[src/rtl/layer_batch_sequencer_pkg.sv]
// Shared definitions for the layer/batch run sequencer: state encoding and width helpers.
package layer_batch_sequencer_pkg;

    typedef enum logic [2:0] {
        ST_IDLE      = 3'd0,
        ST_WAIT_LOAD = 3'd1,
        ST_CLEAR     = 3'd2,
        ST_START     = 3'd3,
        ST_RUN       = 3'd4,
        ST_DRAIN     = 3'd5,
        ST_DONE      = 3'd6
    } seq_state_e;

    localparam int STATE_W = 3;

    // Bits needed to hold values 0..n-1, never less than one bit.
    function automatic int id_width(input int n);
        return (n <= 2) ? 1 : $clog2(n);
    endfunction

endpackage

[src/rtl/layer_batch_sequencer_load_tracker.sv]
// Sticky weight/ifmap load-complete flags; a done pulse wins over a same-cycle clear
// so a load that was prefetched during a layer change is not lost.
module seq_load_tracker (
    input  logic clk,
    input  logic rst_n,
    input  logic weight_done,
    input  logic ifmap_done,
    input  logic clear,
    output logic data_load_ready
);

    logic w_flag_r;
    logic i_flag_r;
    logic w_next_s;
    logic i_next_s;

    // Next flag values: set has priority over clear.
    always_comb begin
        w_next_s = weight_done | (w_flag_r & ~clear);
        i_next_s = ifmap_done  | (i_flag_r & ~clear);
    end

    // Flag and ready registers.
    always_ff @(posedge clk or negedge rst_n) begin
        if (!rst_n) begin
            w_flag_r        <= 1'b0;
            i_flag_r        <= 1'b0;
            data_load_ready <= 1'b0;
        end else begin
            w_flag_r        <= w_next_s;
            i_flag_r        <= i_next_s;
            data_load_ready <= w_next_s & i_next_s;
        end
    end

endmodule

[src/rtl/layer_batch_sequencer.sv]
// Run controller: waits for loads, then walks every batch of every layer through
// clear -> schedule -> compute -> stream drain.
module layer_batch_sequencer
    import layer_batch_sequencer_pkg::*;
#(
    parameter int NUM_LAYERS        = 4,
    parameter int BATCHES_PER_LAYER = 8,
    parameter int LAYER_W           = 2,
    parameter int BATCH_W           = 3,
    parameter int CLEAR_CYCLES      = 4
) (
    input  logic               clk,
    input  logic               rst_n,
    input  logic               weight_write_done,
    input  logic               ifmap_write_done,
    input  logic               ext_scheduler_start,
    input  logic               sched_batch_complete,
    input  logic               out_stream_done,
    output logic               sched_start,
    output logic [BATCH_W-1:0] current_batch_id,
    output logic [LAYER_W-1:0] current_layer_id,
    output logic               layer_transition,
    output logic               clear_output_bram,
    output logic               out_stream_start,
    output logic               all_batches_complete,
    output logic               data_load_ready,
    output logic               auto_start_active,
    output logic               protocol_error,
    output logic [STATE_W-1:0] state_dbg
);

    localparam int                 CLR_W      = id_width(CLEAR_CYCLES);
    localparam logic [CLR_W-1:0]   CLR_LOAD   = CLR_W'(CLEAR_CYCLES - 1);
    localparam logic [CLR_W-1:0]   CLR_ZERO   = CLR_W'(0);
    localparam logic [BATCH_W-1:0] LAST_BATCH = BATCH_W'(BATCHES_PER_LAYER - 1);
    localparam logic [LAYER_W-1:0] LAST_LAYER = LAYER_W'(NUM_LAYERS - 1);

    seq_state_e         state_r;
    seq_state_e         next_state_s;
    logic [CLR_W-1:0]   clr_cnt_r;
    logic [BATCH_W-1:0] batch_r;
    logic [LAYER_W-1:0] layer_r;

    logic drain_done_s;
    logic batch_more_s;
    logic layer_more_s;
    logic layer_adv_s;
    logic restart_s;
    logic flag_clear_s;
    logic proto_err_s;
    logic ready_s;

    logic clear_d_s;
    logic sched_start_d_s;
    logic out_stream_start_d_s;
    logic all_done_d_s;
    logic auto_active_d_s;

    assign drain_done_s = (state_r == ST_DRAIN) && out_stream_done;
    assign batch_more_s = (batch_r < LAST_BATCH);
    assign layer_more_s = (layer_r < LAST_LAYER);
    assign layer_adv_s  = drain_done_s && !batch_more_s && layer_more_s;
    assign restart_s    = (state_r == ST_DONE) && ext_scheduler_start;
    assign flag_clear_s = layer_adv_s || restart_s;
    assign proto_err_s  = (out_stream_done && (state_r != ST_DRAIN)) ||
                          (sched_batch_complete && (state_r != ST_RUN));

    seq_load_tracker u_load_tracker (
        .clk             (clk),
        .rst_n           (rst_n),
        .weight_done     (weight_write_done),
        .ifmap_done      (ifmap_write_done),
        .clear           (flag_clear_s),
        .data_load_ready (ready_s)
    );

    assign data_load_ready  = ready_s;
    assign state_dbg        = state_r;
    assign current_batch_id = batch_r;
    assign current_layer_id = layer_r;

    // State register.
    always_ff @(posedge clk or negedge rst_n) begin
        if (!rst_n) begin
            state_r <= ST_IDLE;
        end else begin
            state_r <= next_state_s;
        end
    end

    // Next-state decode.
    always_comb begin
        next_state_s = state_r;
        case (state_r)
            ST_IDLE, ST_WAIT_LOAD: begin
                if (ready_s || ext_scheduler_start) begin
                    next_state_s = ST_CLEAR;
                end else begin
                    next_state_s = state_r;
                end
            end
            ST_CLEAR: begin
                if (clr_cnt_r == CLR_ZERO) begin
                    next_state_s = ST_START;
                end else begin
                    next_state_s = ST_CLEAR;
                end
            end
            ST_START: next_state_s = ST_RUN;
            ST_RUN: begin
                if (sched_batch_complete) begin
                    next_state_s = ST_DRAIN;
                end else begin
                    next_state_s = ST_RUN;
                end
            end
            ST_DRAIN: begin
                if (!out_stream_done) begin
                    next_state_s = ST_DRAIN;
                end else if (batch_more_s) begin
                    next_state_s = ST_CLEAR;
                end else if (layer_more_s) begin
                    next_state_s = ST_WAIT_LOAD;
                end else begin
                    next_state_s = ST_DONE;
                end
            end
            ST_DONE: begin
                if (ext_scheduler_start) begin
                    next_state_s = ST_IDLE;
                end else begin
                    next_state_s = ST_DONE;
                end
            end
            default: next_state_s = ST_IDLE;
        endcase
    end

    // Output decode from the upcoming state so every output can be registered.
    always_comb begin
        clear_d_s            = 1'b0;
        sched_start_d_s      = 1'b0;
        all_done_d_s         = 1'b0;
        auto_active_d_s      = 1'b0;
        out_stream_start_d_s = (state_r == ST_RUN) && sched_batch_complete;
        case (next_state_s)
            ST_CLEAR: begin
                clear_d_s       = 1'b1;
                auto_active_d_s = 1'b1;
            end
            ST_START: begin
                sched_start_d_s = 1'b1;
                auto_active_d_s = 1'b1;
            end
            ST_RUN, ST_DRAIN, ST_WAIT_LOAD: auto_active_d_s = 1'b1;
            ST_DONE:                        all_done_d_s    = 1'b1;
            default:                        auto_active_d_s = 1'b0;
        endcase
    end

    // Registered outputs, clear down-counter and layer/batch counters.
    always_ff @(posedge clk or negedge rst_n) begin
        if (!rst_n) begin
            clear_output_bram    <= 1'b0;
            sched_start          <= 1'b0;
            out_stream_start     <= 1'b0;
            layer_transition     <= 1'b0;
            all_batches_complete <= 1'b0;
            auto_start_active    <= 1'b0;
            protocol_error       <= 1'b0;
            clr_cnt_r            <= CLR_ZERO;
            batch_r              <= BATCH_W'(0);
            layer_r              <= LAYER_W'(0);
        end else begin
            clear_output_bram    <= clear_d_s;
            sched_start          <= sched_start_d_s;
            out_stream_start     <= out_stream_start_d_s;
            layer_transition     <= layer_adv_s;
            all_batches_complete <= all_done_d_s;
            auto_start_active    <= auto_active_d_s;
            protocol_error       <= protocol_error | proto_err_s;

            if ((next_state_s == ST_CLEAR) && (state_r != ST_CLEAR)) begin
                clr_cnt_r <= CLR_LOAD;
            end else if ((state_r == ST_CLEAR) && (clr_cnt_r != CLR_ZERO)) begin
                clr_cnt_r <= clr_cnt_r - CLR_W'(1);
            end else begin
                clr_cnt_r <= clr_cnt_r;
            end

            // Counters saturate on the final batch; only a restart from DONE rewinds them.
            if (restart_s) begin
                batch_r <= BATCH_W'(0);
                layer_r <= LAYER_W'(0);
            end else if (drain_done_s && batch_more_s) begin
                batch_r <= batch_r + BATCH_W'(1);
            end else if (layer_adv_s) begin
                batch_r <= BATCH_W'(0);
                layer_r <= layer_r + LAYER_W'(1);
            end else begin
                batch_r <= batch_r;
                layer_r <= layer_r;
            end
        end
    end

endmodule

[config.mk]
export PLATFORM = asap7
export DESIGN_NAME = layer_batch_sequencer
export DESIGN_NICKNAME = d
export VERILOG_FILES = /design/src/rtl/layer_batch_sequencer_pkg.sv /design/src/rtl/layer_batch_sequencer_load_tracker.sv /design/src/rtl/layer_batch_sequencer.sv
export SDC_FILE = /design/constraint.sdc
export NUM_CORES = 1
export LEC_CHECK = 0
export CAP_MARGIN = 25
export CORE_MARGIN = 1
export CORE_UTILIZATION = 61
export CORNER = TC
export DETAILED_ROUTE_END_ITERATION = 10
export DONT_BUFFER_PORTS = 1
export GPL_ROUTABILITY_DRIVEN = 1
export PLACE_DENSITY = 0.88
export SLEW_MARGIN = 15
export SYNTH_ARGS = -nofsm -noshare
export SYNTH_HDL_FRONTEND = slang
export SYNTH_HIERARCHICAL = 1
export SYNTH_MINIMUM_KEEP_SIZE = 0
export SYNTH_SLANG_ARGS = --single-unit
[constraint.sdc]
# times in ps, capacitances in fF
create_clock -name clk -period 860 [get_ports clk]
set_input_delay 0 -clock clk [delete_from_list [all_inputs] [get_ports clk]]
set_output_delay 0 -clock clk [all_outputs]
set_load 3 [all_outputs]
==> impl_metrics.py, run 1 <==
metrics = {
    "run_status": {
        "status": "finished, final reports clean",
    },
    "power": {
        "p_sw_frac": 0.4222,
        "clockPowerShare": 0.148,
        "vdd_drop_max_v": 0.002412,
        "total_switching_power_uw": 45.62,
        "power.internal_uw": 62.43,
        "power.static_leakage_uw": 0.01245,
        "combPwrFrac": 0.421,
        "seq_power_share": 0.432,
        "power-per-cell-area_nw_per_um2": 5758,
    },
    "critical_path": {
        "worst_path_class_setup": "reg2reg",
        "cpPeakStageDelay_ps": 108,
        "startpoint_of_the_most_critical_register_to_register_path": "state_dbg[1]$_DFF_PN0_",
        "reg2regPathDepth": 6,
        "critical_path.n_buffers_inverters": 1,
        "timing.critical_path.arrival_ps": 360,
        "cp_num_cells": 6,
        "crit_chain": "INVx8 -> OR3x2 -> OA33x2 -> OR4x2 -> OAI21x1 -> AND2x4",
        "timing.critical_path.required_ps": 892,
        "reg2reg_slack_ps": 532,
        "critical_path_cell_with_the_highest_stage_delay": "DFFASRHQNx1_ASAP7_75t_R",
        "cell_class_contributing_the_biggest_share_of_worst_path_delay": "simple AND/OR/NAND/NOR gates",
        "worst_r2r_dst": "clr_cnt_r[1]$_DFFE_PN0P_",
        "timing.critical_path.to_type": "register",
        "critical_path_peak_fanout": 9,
        "startpoint_type": "register",
    },
    "sta": {
        "final-hold-violation-count": 0,
        "timing.slew.headroom": 0.6594,
        "final.period_utilization": 0.3819,
        "worst_pin_slew_ps": 109.0,
        "grt_setup_unrepaired": "no",
        "timing.clock.skew_ps": 3.674,
        "drv_slew": 0,
        "setup_viol": 0,
        "fmax_ghz": 3.045,
        "setup-tns-final_ps": 0,
        "timing.final.crit_period_ps": 328.5,
    },
    "yosys": {
        "yosys_warnings": 33,
        "avgSynthCellArea_sq_um": 0.1470,
        "yosys_register_bits": 20,
        "ys_top_cells_by_area": "DFFASRHQNx1_ASAP7_75t_R, INVx1_ASAP7_75t_R, NOR2x1_ASAP7_75t_R",
        "netlist_instances": 106,
        "synthDominantCellAreaShare": 0.4864,
        "mappedNetlistArea_sq_um": 15.59,
        "ys_seq_area_frac": 0.4864,
        "synth_top_flop_cell": "DFFASRHQNx1_ASAP7_75t_R",
        "synth_top_area_cell": "DFFASRHQNx1_ASAP7_75t_R",
        "synth_cell_types": 35,
        "synth_async_sr_flop_share": 1.000,
    },
    "global_routing": {
        "grt_max_degree": 21,
        "grt_usage": 0.07359,
        "first_global_vias": 1060,
        "grt_first_pass_wirelength_um": 479,
        "grt_overflow": 0,
    },
    "cells_and_area": {
        "total_non_filler_cell_area_in_the_finished_layout_sq_um": 18.76,
        "finalNetCount": 152,
        "area.growth.synth_to_final_pct": 20.39,
        "layout.filler_cells": 106,
        "final_layout_size_suffix_gt1_frac": 0.3194,
        "fin_cells": 180,
        "multiInputGateArea_sq_um": 6.109,
        "insertedDiodeCount": 0,
        "sequential_cell_area_sq_um": 7.582,
    },
    "drt": {
        "overall_routed_net_length_um": 277,
        "num_vias": 1086,
        "drc": 0,
        "route.detailed.vias_per_inst": 6.033,
        "ant_nets": 0,
        "drt_pass1_iterations": 4,
        "drt_iter0_markers": 46,
        "average_wire_length_per_cell_after_detail_routing_um": 1.539,
    },
    "floorplanning": {
        "initial_core_util": 0.6386,
        "fp-row-count": 18,
        "die_h_um": 7.054,
        "chipWidth_um": 7.054,
        "boundaryPins": 23,
        "placeableCoreArea_sq_um": 24.41,
        "fp.dieArea_sq_um": 49.76,
    },
    "placed_design": {
        "numPlacedInstances": 156,
        "postPlaceCellArea_sq_um": 16.91,
        "gpl.final_weighted_congestion": 0.5334,
        "numPortBuffers": 0,
        "detailedPlacementHpwl_um": 198.5,
    },
    "min_path": {
        "worstHoldPathCells": 5,
        "holdCritPathClass": "in2reg",
        "hold_path_end": "protocol_error$_DFF_PN0_",
        "min-delay-start": "sched_batch_complete",
    },
    "clock_tree": {
        "tritoncts_num_sinks": 20,
        "worstSkewPairLatency_ps": 47,
        "clk_root_buffer_cell": "BUFx2_ASAP7_75t_R",
        "h-tree-depth": 1,
        "cts_inserted_buffers": 3,
        "ctsResizeCount": 0,
        "clk_transition_reported_paths_ps": 35,
        "clockBufferDepth": 2,
        "clock_tree_from_tritoncts": "done",
    },
    "run": {
        "cap_viol_max_count": 0,
    },
}
==> tightest hold or removal path: stages <==
cell	delay (ps)
BUFx2_ASAP7_75t_R	17
INVx1_ASAP7_75t_R	7
AO32x1_ASAP7_75t_R	21
BUFx2_ASAP7_75t_R	17
NAND2x1_ASAP7_75t_R	7
==> synthesized netlist by cell type (all sizes together) (2+ instances only) <==
cell       number
AND2            6
AND3            2
AND4            2
AO21            5
AO221           2
AOI21           4
BUF             4
DFFASRHQN      20
INV            25
NAND2           2
NOR2            7
OA21            3
OAI21           5
OR2             2
OR3             3
OR4             2
OR5             2
TIEHI           2
==> how the worst max path moves through the flow <==
stage	start	end	slack [ps]
finish	state_dbg[1]$_DFF_PN0_	clr_cnt_r[1]$_DFFE_PN0P_	532
global route	state_dbg[1]$_DFF_PN0_	clr_cnt_r[1]$_DFFE_PN0P_	527
CTS	state_dbg[1]$_DFF_PN0_	clr_cnt_r[1]$_DFFE_PN0P_	535
detailed placement	state_dbg[1]$_DFF_PN0_	clr_cnt_r[1]$_DFFE_PN0P_	544
global placement	state_dbg[1]$_DFF_PN0_	clr_cnt_r[1]$_DFFE_PN0P_	550
floorplan	state_dbg[2]$_DFF_PN0_	clr_cnt_r[1]$_DFFE_PN0P_	570
==> layout by cell type (no fill, tap or decap), drive strengths merged, types with 2 or more instances in the layout <==
cell type / netlist / layout
BUF: 4 / 24
OR5: 2 / 2
AOI21: 4 / 4
AO21: 5 / 5
AO221: 2 / 2
OAI21: 5 / 5
AND2: 6 / 6
OR4: 2 / 2
OR3: 3 / 3
NAND2: 2 / 2
OR2: 2 / 2
NOR2: 7 / 7
AND3: 2 / 2
AND4: 2 / 2
OA21: 3 / 3
DFFASRHQN: 20 / 20
TIEHI: 2 / 20
INV: 25 / 25
==> cell type report <==
cell class	count	share of cell area
sequential	20	0.4040
multi-input combinational	55	0.3256
timing repair buffer	20	0.07770
inverter	25	0.06915
tap	36	0.05594
tie	20	0.04662
clock buffer	4	0.02098
==> registers in the layout (all words and copies together), names as in the netlist <==
signal                          count
out_stream_start                    1
u_load_tracker/w_flag_r             1
u_load_tracker/i_flag_r             1
layer_transition                    1
sched_start                         1
clear_output_bram                   1
auto_start_active                   1
clr_cnt_r                           2
u_load_tracker/data_load_ready      1
current_batch_id                    3
state_dbg                           3
all_batches_complete                1
protocol_error                      1
current_layer_id                    2
==> per-stage QoR <==
stage	power [uW]	hold slack (ps)	util	setup slack, ps
2_1_floorplan	88.97	-21.16	-	570.4
3_3_place_gp	87.94	-20.84	0.6930	549.7
3_5_place_dp	89.05	-20.81	0.6930	543.8
4_1_cts	107.8	2.150	0.7688	534.7
5_1_grt	111.5	1.661	0.7688	527.1
6_report	108.1	2.320	0.7688	531.5
==> power groups by stage <==
stage	Sequential, uW	Clock [uW]	Combinational, uW
after detailed placement	47.2	0	41.9
after global routing	47.1	16.9	47.5
final	46.6	16.0	45.4
after floorplan	43.2	0	45.7
after global placement	46.8	0	41.1
after CTS	46.4	16.0	45.4
==> routing by layer <==
layer / wire length, um / GRT usage / vias up
M1: - / - / 402
M2: 79 / 0.1467 / 580
M3: 152 / 0.1620 / 87
M4: 34 / 0.02922 / 17
M5: 10 / 0.02048 / 0
M6: 0 / 0 / 0
M7: 0 / 0 / -
==> cell families (layout without fill, tap and decap cells) <==
logic type                Yosys count  after routing  share of synthesized area
and+or+nand+nor                    30             30                     0.1993
buffers and inverters              29             49                     0.1160
AOI/OAI and AO/OA                  24             24                     0.1824
DFF                                20             20                     0.4864
other                               2             20                   0.005613
xor gates and xnor gates            1              1                    0.01029
==> timing repair <==
item,in CTS,in global routing
setup buffers,0,0
hold buffers,20,0
endpoints found under the hold margin,36,0
Note: power is estimated with default switching activity, not from simulation.
==> inputs of run 2 (changes only) <==
--- a/config.mk
+++ b/config.mk
@@ -5,14 +5,15 @@
 export SDC_FILE = /design/constraint.sdc
 export NUM_CORES = 1
 export LEC_CHECK = 0
+export ABC_AREA = 1
 export CAP_MARGIN = 25
 export CORE_MARGIN = 1
-export CORE_UTILIZATION = 61
+export CORE_UTILIZATION = 56
 export CORNER = TC
 export DETAILED_ROUTE_END_ITERATION = 10
 export DONT_BUFFER_PORTS = 1
 export GPL_ROUTABILITY_DRIVEN = 1
-export PLACE_DENSITY = 0.88
+export PLACE_DENSITY = 0.86
 export SLEW_MARGIN = 15
 export SYNTH_ARGS = -nofsm -noshare
 export SYNTH_HDL_FRONTEND = slang
==> constraint.sdc (replaced) <==
# times in ps, capacitances in fF
create_clock -name clk -period 280 [get_ports clk]
set_input_delay 0 -clock clk [delete_from_list [all_inputs] [get_ports clk]]
set_output_delay 0 -clock clk [all_outputs]
set_load 3 [all_outputs]
==> impl_metrics.py, run 2 <==
metrics = {
    "run_status": {
        "status": "finished, final reports clean",
    },
    "yosys": {
        "ys_seq_area_frac": 0.4418,
        "synth_cell_types": 24,
        "synth_top_flop_cell": "DFFASRHQNx1_ASAP7_75t_R",
        "mappedNetlistArea_sq_um": 17.16,
        "ys_top_cells_by_area": "DFFASRHQNx1_ASAP7_75t_R, INVx1_ASAP7_75t_R, NAND2x2_ASAP7_75t_R",
        "synth_async_sr_flop_share": 1.000,
        "yosys_register_bits": 20,
        "synth_most_common_cell": "INVx1_ASAP7_75t_R",
        "synth_top_area_cell": "DFFASRHQNx1_ASAP7_75t_R",
        "synthDominantCellAreaShare": 0.4418,
        "yosys_warnings": 33,
        "avgSynthCellArea_sq_um": 0.1430,
        "synth.cells.most_frequent": "INVx1_ASAP7_75t_R, DFFASRHQNx1_ASAP7_75t_R, NAND2x2_ASAP7_75t_R, NOR2x1_ASAP7_75t_R",
        "netlist_instances": 120,
    },
    "critical_path": {
        "critical_path_peak_fanout": 7,
        "crit_start": "state_dbg[0]$_DFF_PN0_",
        "cpPeakStageDelay_ps": 85,
        "startpoint_type": "register",
        "worst_r2r_dst": "clr_cnt_r[1]$_DFFE_PN0P_",
        "worstSetupEndpoint": "clr_cnt_r[1]$_DFFE_PN0P_",
        "critical_path_cell_with_the_highest_stage_delay": "DFFASRHQNx1_ASAP7_75t_R",
        "crit_chain": "INVx5 -> AND3x1 -> NOR2x1 -> NAND2x1 -> NOR2x1 -> NAND3x2 -> OAI21x1 -> NAND2x2",
        "reg2reg_slack_ps": 7,
        "critPathMostFrequentCell": "NOR2x1_ASAP7_75t_R",
        "reg2regPathDepth": 8,
        "worst_path_class_setup": "reg2reg",
        "timing.critical_path.arrival_ps": 305,
        "startpoint_of_the_most_critical_register_to_register_path": "state_dbg[0]$_DFF_PN0_",
        "timing.critical_path.required_ps": 312,
        "timing.critical_path.to_type": "register",
    },
    "sta": {
        "worst_pin_slew_ps": 87.29,
        "timing.slew.headroom": 0.7272,
        "setup_viol": 0,
        "final.period_utilization": 0.9765,
        "grt_setup_unrepaired": "no",
        "fin_worst_hold_slack_ps": 2.455,
        "drv_slew": 0,
        "timing.final.crit_period_ps": 273.4,
        "fmax_ghz": 3.657,
        "setup-tns-final_ps": 0,
        "final-hold-violation-count": 0,
        "timing.clock.skew_ps": 4.219,
    },
    "floorplanning": {
        "placeableCoreArea_sq_um": 29.74,
        "fp-row-count": 20,
        "die_h_um": 7.535,
        "boundaryPins": 23,
        "chipWidth_um": 7.535,
        "initial_core_util": 0.5770,
        "fp.dieArea_sq_um": 56.78,
    },
    "cells_and_area": {
        "fin_cells": 220,
        "finalNetCount": 188,
        "final_common_cell": "INVx1_ASAP7_75t_R",
        "final_layout_size_suffix_gt1_frac": 0.3889,
        "total_non_filler_cell_area_in_the_finished_layout_sq_um": 22.34,
        "multiInputGateArea_sq_um": 7.436,
        "layout_common_cells": "INVx1_ASAP7_75t_R, BUFx2_ASAP7_75t_R, DFFASRHQNx1_ASAP7_75t_R, TIEHIx1_ASAP7_75t_R, BUFx3_ASAP7_75t_R",
        "layout.filler_cells": 126,
        "sequential_cell_area_sq_um": 7.582,
        "area.growth.synth_to_final_pct": 30.16,
        "insertedDiodeCount": 0,
    },
    "min_path": {
        "holdCritPathClass": "in2reg",
    },
    "drt": {
        "route.detailed.vias_per_inst": 5.432,
        "num_vias": 1195,
        "overall_routed_net_length_um": 307,
        "m2Wirelength_um": 104,
        "average_wire_length_per_cell_after_detail_routing_um": 1.395,
        "drc": 0,
        "m3RoutedLength_um": 171,
        "ant_nets": 0,
        "drt_pass1_iterations": 2,
        "dr_wl_m4_um": 22,
        "drt_iter0_markers": 33,
    },
    "placed_design": {
        "postPlaceCellArea_sq_um": 19.87,
        "numPortBuffers": 0,
        "numPlacedInstances": 188,
        "detailedPlacementHpwl_um": 212.4,
        "gpl.final_weighted_congestion": 0.4891,
    },
    "clock_tree": {
        "clk_root_buffer_cell": "BUFx2_ASAP7_75t_R",
        "clockBufferDepth": 2,
        "clock_tree_from_tritoncts": "done",
        "h-tree-depth": 1,
        "tritoncts_num_sinks": 20,
        "worstSkewPairLatency_ps": 47,
        "clk_transition_reported_paths_ps": 37,
        "cts_inserted_buffers": 3,
    },
    "global_routing": {
        "grt_first_pass_wirelength_um": 516,
        "first_global_vias": 1175,
        "grt_max_degree": 21,
        "grt_usage": 0.06828,
        "grt_overflow": 0,
    },
    "power": {
        "power.static_leakage_uw": 0.01635,
        "finalPower_uw": 403.4,
        "vdd_drop_max_v": 0.01350,
        "power-per-cell-area_nw_per_um2": 18060,
    },
    "run": {
        "cap_viol_max_count": 0,
    },
}
## run 2: power breakdown
group | internal, uW | switching (uW)
clock network | 12.6 | 27.2
logic | 95.4 | 150
registers | 105 | 12.6
total | 213 | 190
## run 2: metal layers
layer | track usage | vias up | share of wire
M4 | 0.02229 | 14 | 0.072
M6 | 0 | 0 | 0
M1 | - | 455 | -
M7 | 0 | - | 0
M5 | 0.01762 | 0 | 0.026
M3 | 0.1536 | 62 | 0.56
M2 | 0.1372 | 664 | 0.34
## run 2: worst min path at each step
stage	start	to	slack, ps	cells after the start
final	ifmap_write_done	u_load_tracker/data_load_ready$_DFF_PN0_	2	5
after floorplan	rst_n	all_batches_complete$_DFF_PN0_	-21	0
after detailed placement	rst_n	auto_start_active$_DFF_PN0_	-21	0
after global routing	ifmap_write_done	u_load_tracker/data_load_ready$_DFF_PN0_	2	5
after global placement	rst_n	sched_start$_DFF_PN0_	-21	0
after CTS	ifmap_write_done	u_load_tracker/data_load_ready$_DFF_PN0_	1	5
## run 2: cell type report
| cell class | count | share of cell area |
|---|---|---|
| Clock buffer | 3 | 0.009791 |
| Clock inverter | 1 | 0.003264 |
| Inverter | 36 | 0.08290 |
| Multi-Input combinational cell | 61 | 0.3329 |
| Sequential cell | 20 | 0.3394 |
| Tap cell | 40 | 0.05222 |
| Tie cell | 20 | 0.03916 |
| Timing Repair Buffer | 39 | 0.1403 |
## run 2: kinds of logic (layout without fill, tap and decap cells)
kind of cell | Yosys count | in the layout | share of synthesized area
buf+inv | 37 | 79 | 0.1232
xor+xnor | 1 | 1 | 0.009346
other cells | 2 | 20 | 0.005098
flops | 20 | 20 | 0.4418
compound gates | 17 | 17 | 0.1096
simple gates | 43 | 43 | 0.3110
## run 2: critical path, delay by kind of cell (launching register included)
kind / cells / cell delay (ps)
simple gates: 6 / 128
flops: 1 / 85
buf+inv: 1 / 24
compound gates: 1 / 19
## run 2: through the flow
stage               setup slack (ps)    util
finish                         6.572  0.7510
CTS                            4.116  0.7377
global route                  0.5122  0.7510
detailed placement            -3.632  0.6681
global placement               3.011  0.6681
floorplan                    -0.8488       -
## run 2: what timing repair did
action,CTS,global route
setup buffers,2,3
hold buffers,22,1
resized for setup,0,1
hold endpoints to repair,36,1
pin swaps,0,3
endpoints found under the setup margin,3,6
==> inputs of run 3 (changes only) <==
--- a/config.mk
+++ b/config.mk
@@ -10,6 +10,7 @@
 export CORE_MARGIN = 1
 export CORE_UTILIZATION = 56
 export CORNER = TC
+export CTS_BUF_LIST = BUFx16f_ASAP7_75t_R
 export DETAILED_ROUTE_END_ITERATION = 10
 export DONT_BUFFER_PORTS = 1
 export GPL_ROUTABILITY_DRIVEN = 1
==> impl_metrics.py, run 3 (synthesis results as in run 2) <==
metrics = {
    "run_status": {
        "status": "finished, final reports clean",
    },
    "global_routing": {
        "grt_first_pass_wirelength_um": 488,
        "grt_usage": 0.06551,
        "grt_max_degree": 21,
        "first_global_vias": 1109,
        "grt_overflow": 0,
    },
    "sta": {
        "drv_slew": 0,
        "timing.slew.headroom": 0.7250,
        "timing.clock.skew_ps": 1.582,
        "worst_pin_slew_ps": 87.99,
        "fmax_ghz": 3.720,
        "fin_worst_hold_slack_ps": 0.6404,
        "finalWorstSetupSlack_ps": 11.17,
        "timing.final.crit_period_ps": 268.8,
        "final-hold-violation-count": 0,
        "final.period_utilization": 0.9601,
        "setup_viol": 0,
    },
    "clock_tree": {
        "cts_inserted_buffers": 3,
        "clockBufferDepth": 2,
        "h-tree-depth": 1,
        "worstSkewPairLatency_ps": 36,
        "clock_tree_from_tritoncts": "done",
        "clk_transition_reported_paths_ps": 10,
        "clk_root_buffer_cell": "BUFx16f_ASAP7_75t_R",
        "tritoncts_num_sinks": 20,
    },
    "floorplanning": {
        "placeableCoreArea_sq_um": 29.74,
        "fp.dieArea_sq_um": 56.78,
        "fp-row-count": 20,
        "chipWidth_um": 7.535,
        "die_h_um": 7.535,
        "initial_core_util": 0.5770,
        "boundaryPins": 23,
    },
    "drt": {
        "ant_nets": 0,
        "drc": 0,
        "route.detailed.vias_per_inst": 5.256,
        "m3RoutedLength_um": 156,
        "dr_wl_m4_um": 18,
        "drt_iter0_markers": 26,
        "drt_pass1_iterations": 3,
        "m2Wirelength_um": 103,
        "num_vias": 1109,
        "average_wire_length_per_cell_after_detail_routing_um": 1.384,
        "overall_routed_net_length_um": 292,
    },
    "cells_and_area": {
        "area.growth.synth_to_final_pct": 30.67,
        "final_common_cell": "INVx1_ASAP7_75t_R",
        "layout_common_cells": "INVx1_ASAP7_75t_R, DFFASRHQNx1_ASAP7_75t_R, TIEHIx1_ASAP7_75t_R, BUFx3_ASAP7_75t_R, BUFx2_ASAP7_75t_R",
        "fin_cells": 211,
        "insertedDiodeCount": 0,
        "total_non_filler_cell_area_in_the_finished_layout_sq_um": 22.42,
        "layout.core_utilization": 0.7539,
        "final_layout_size_suffix_gt1_frac": 0.3567,
        "finalNetCount": 179,
        "layout.filler_cells": 122,
    },
    "critical_path": {
        "timing.critical_path.required_ps": 299,
        "timing.critical_path.arrival_ps": 288,
        "timing.critical_path.to_type": "register",
        "critical_path_peak_fanout": 6,
        "startpoint_type": "register",
        "worst_path_class_setup": "reg2reg",
    },
    "placed_design": {
        "detailedPlacementHpwl_um": 212.4,
        "preCtsSetupSlack_ps": -3.632,
        "numPlacedInstances": 188,
        "gpl.final_weighted_congestion": 0.4891,
        "numPortBuffers": 0,
        "postPlaceCellArea_sq_um": 19.87,
    },
    "min_path": {
        "holdCritPathClass": "in2reg",
    },
    "power": {
        "vdd_drop_max_v": 0.01556,
        "power.static_leakage_uw": 0.01706,
        "power-per-cell-area_nw_per_um2": 20620,
    },
    "run": {
        "cap_viol_max_count": 0,
    },
}
[run 3: changes by cell type in the layout (fill, tap and decap cells not counted), sizes merged]
cell,change
BUF,-9
[run 3: report_power, final]
part / leakage (uW) / internal (uW) / switching [uW]
clock network: 0.00161 / 75.6 / 34.1
logic: 0.0121 / 87.3 / 146
registers: 0.00337 / 107 / 12.6
total: 0.0171 / 270 / 193
[run 3: repair_timing]
item	4_1_cts	5_1_grt
setup buffers	2	3
pin swaps	0	3
endpoints found under the setup margin	1	4
resized for setup	0	1
hold buffers	14	0
endpoints found under the hold margin	30	0
[run 3: worst paths after layout]
kind	startpoint	endpoint	slack, ps	depth (start not counted)
max	state_dbg[1]$_DFF_PN0_	clr_cnt_r[1]$_DFFE_PN0P_	11	10
max reg2reg	state_dbg[1]$_DFF_PN0_	clr_cnt_r[1]$_DFFE_PN0P_	11	10
min in group asynchronous	rst_n	out_stream_start$_DFF_PN0_	7	3
max in group asynchronous	rst_n	current_layer_id[1]$_DFFE_PN0P_	251	3
min reg2reg	clr_cnt_r[1]$_DFFE_PN0P_	clr_cnt_r[1]$_DFFE_PN0P_	72	3
min	sched_batch_complete	protocol_error$_DFF_PN0_	0.6	4
[run 3: critical path, cell delays in order (launching register included)]
cell	delay, ps
DFFASRHQNx1_ASAP7_75t_R	59
BUFx6f_ASAP7_75t_R	26
INVx6_ASAP7_75t_R	10
NOR2x2_ASAP7_75t_R	12
NAND2x2_ASAP7_75t_R	22
NOR2x2_ASAP7_75t_R	23
NAND2x2_ASAP7_75t_R	17
NAND2x2_ASAP7_75t_R	15
NAND3x2_ASAP7_75t_R	31
OAI21x1_ASAP7_75t_R	19
NAND2x2_ASAP7_75t_R	12
[run 3: area by class of cell]
type / count / area (sq um) / share of cell area
timing repair buffer: 30 / 2.479 / 0.1105
sequential: 20 / 7.582 / 0.3381
inverter: 36 / 1.852 / 0.08257
tap: 40 / 1.166 / 0.05202
tie: 20 / 0.8748 / 0.03901
clock inverter: 1 / 0.07290 / 0.003251
clock buffer: 3 / 0.9623 / 0.04291
multi-input combinational: 61 / 7.436 / 0.3316
[run 3: routing by layer]
layer | track usage | part of all wire
M3 | 0.1437 | 0.53
M5 | 0.02643 | 0.045
M6 | 0 | 0
M2 | 0.1285 | 0.35
M4 | 0.02013 | 0.062
M7 | 0 | 0
[run 3: metrics by stage]
stage	setup TNS (ps)	power, uW
after detailed placement	-9.880	340.4
after CTS	0	459.3
after global routing	-0.01585	477.0
final	0	462.5
after global placement	0	337.0
after floorplan	-0.8488	304.9
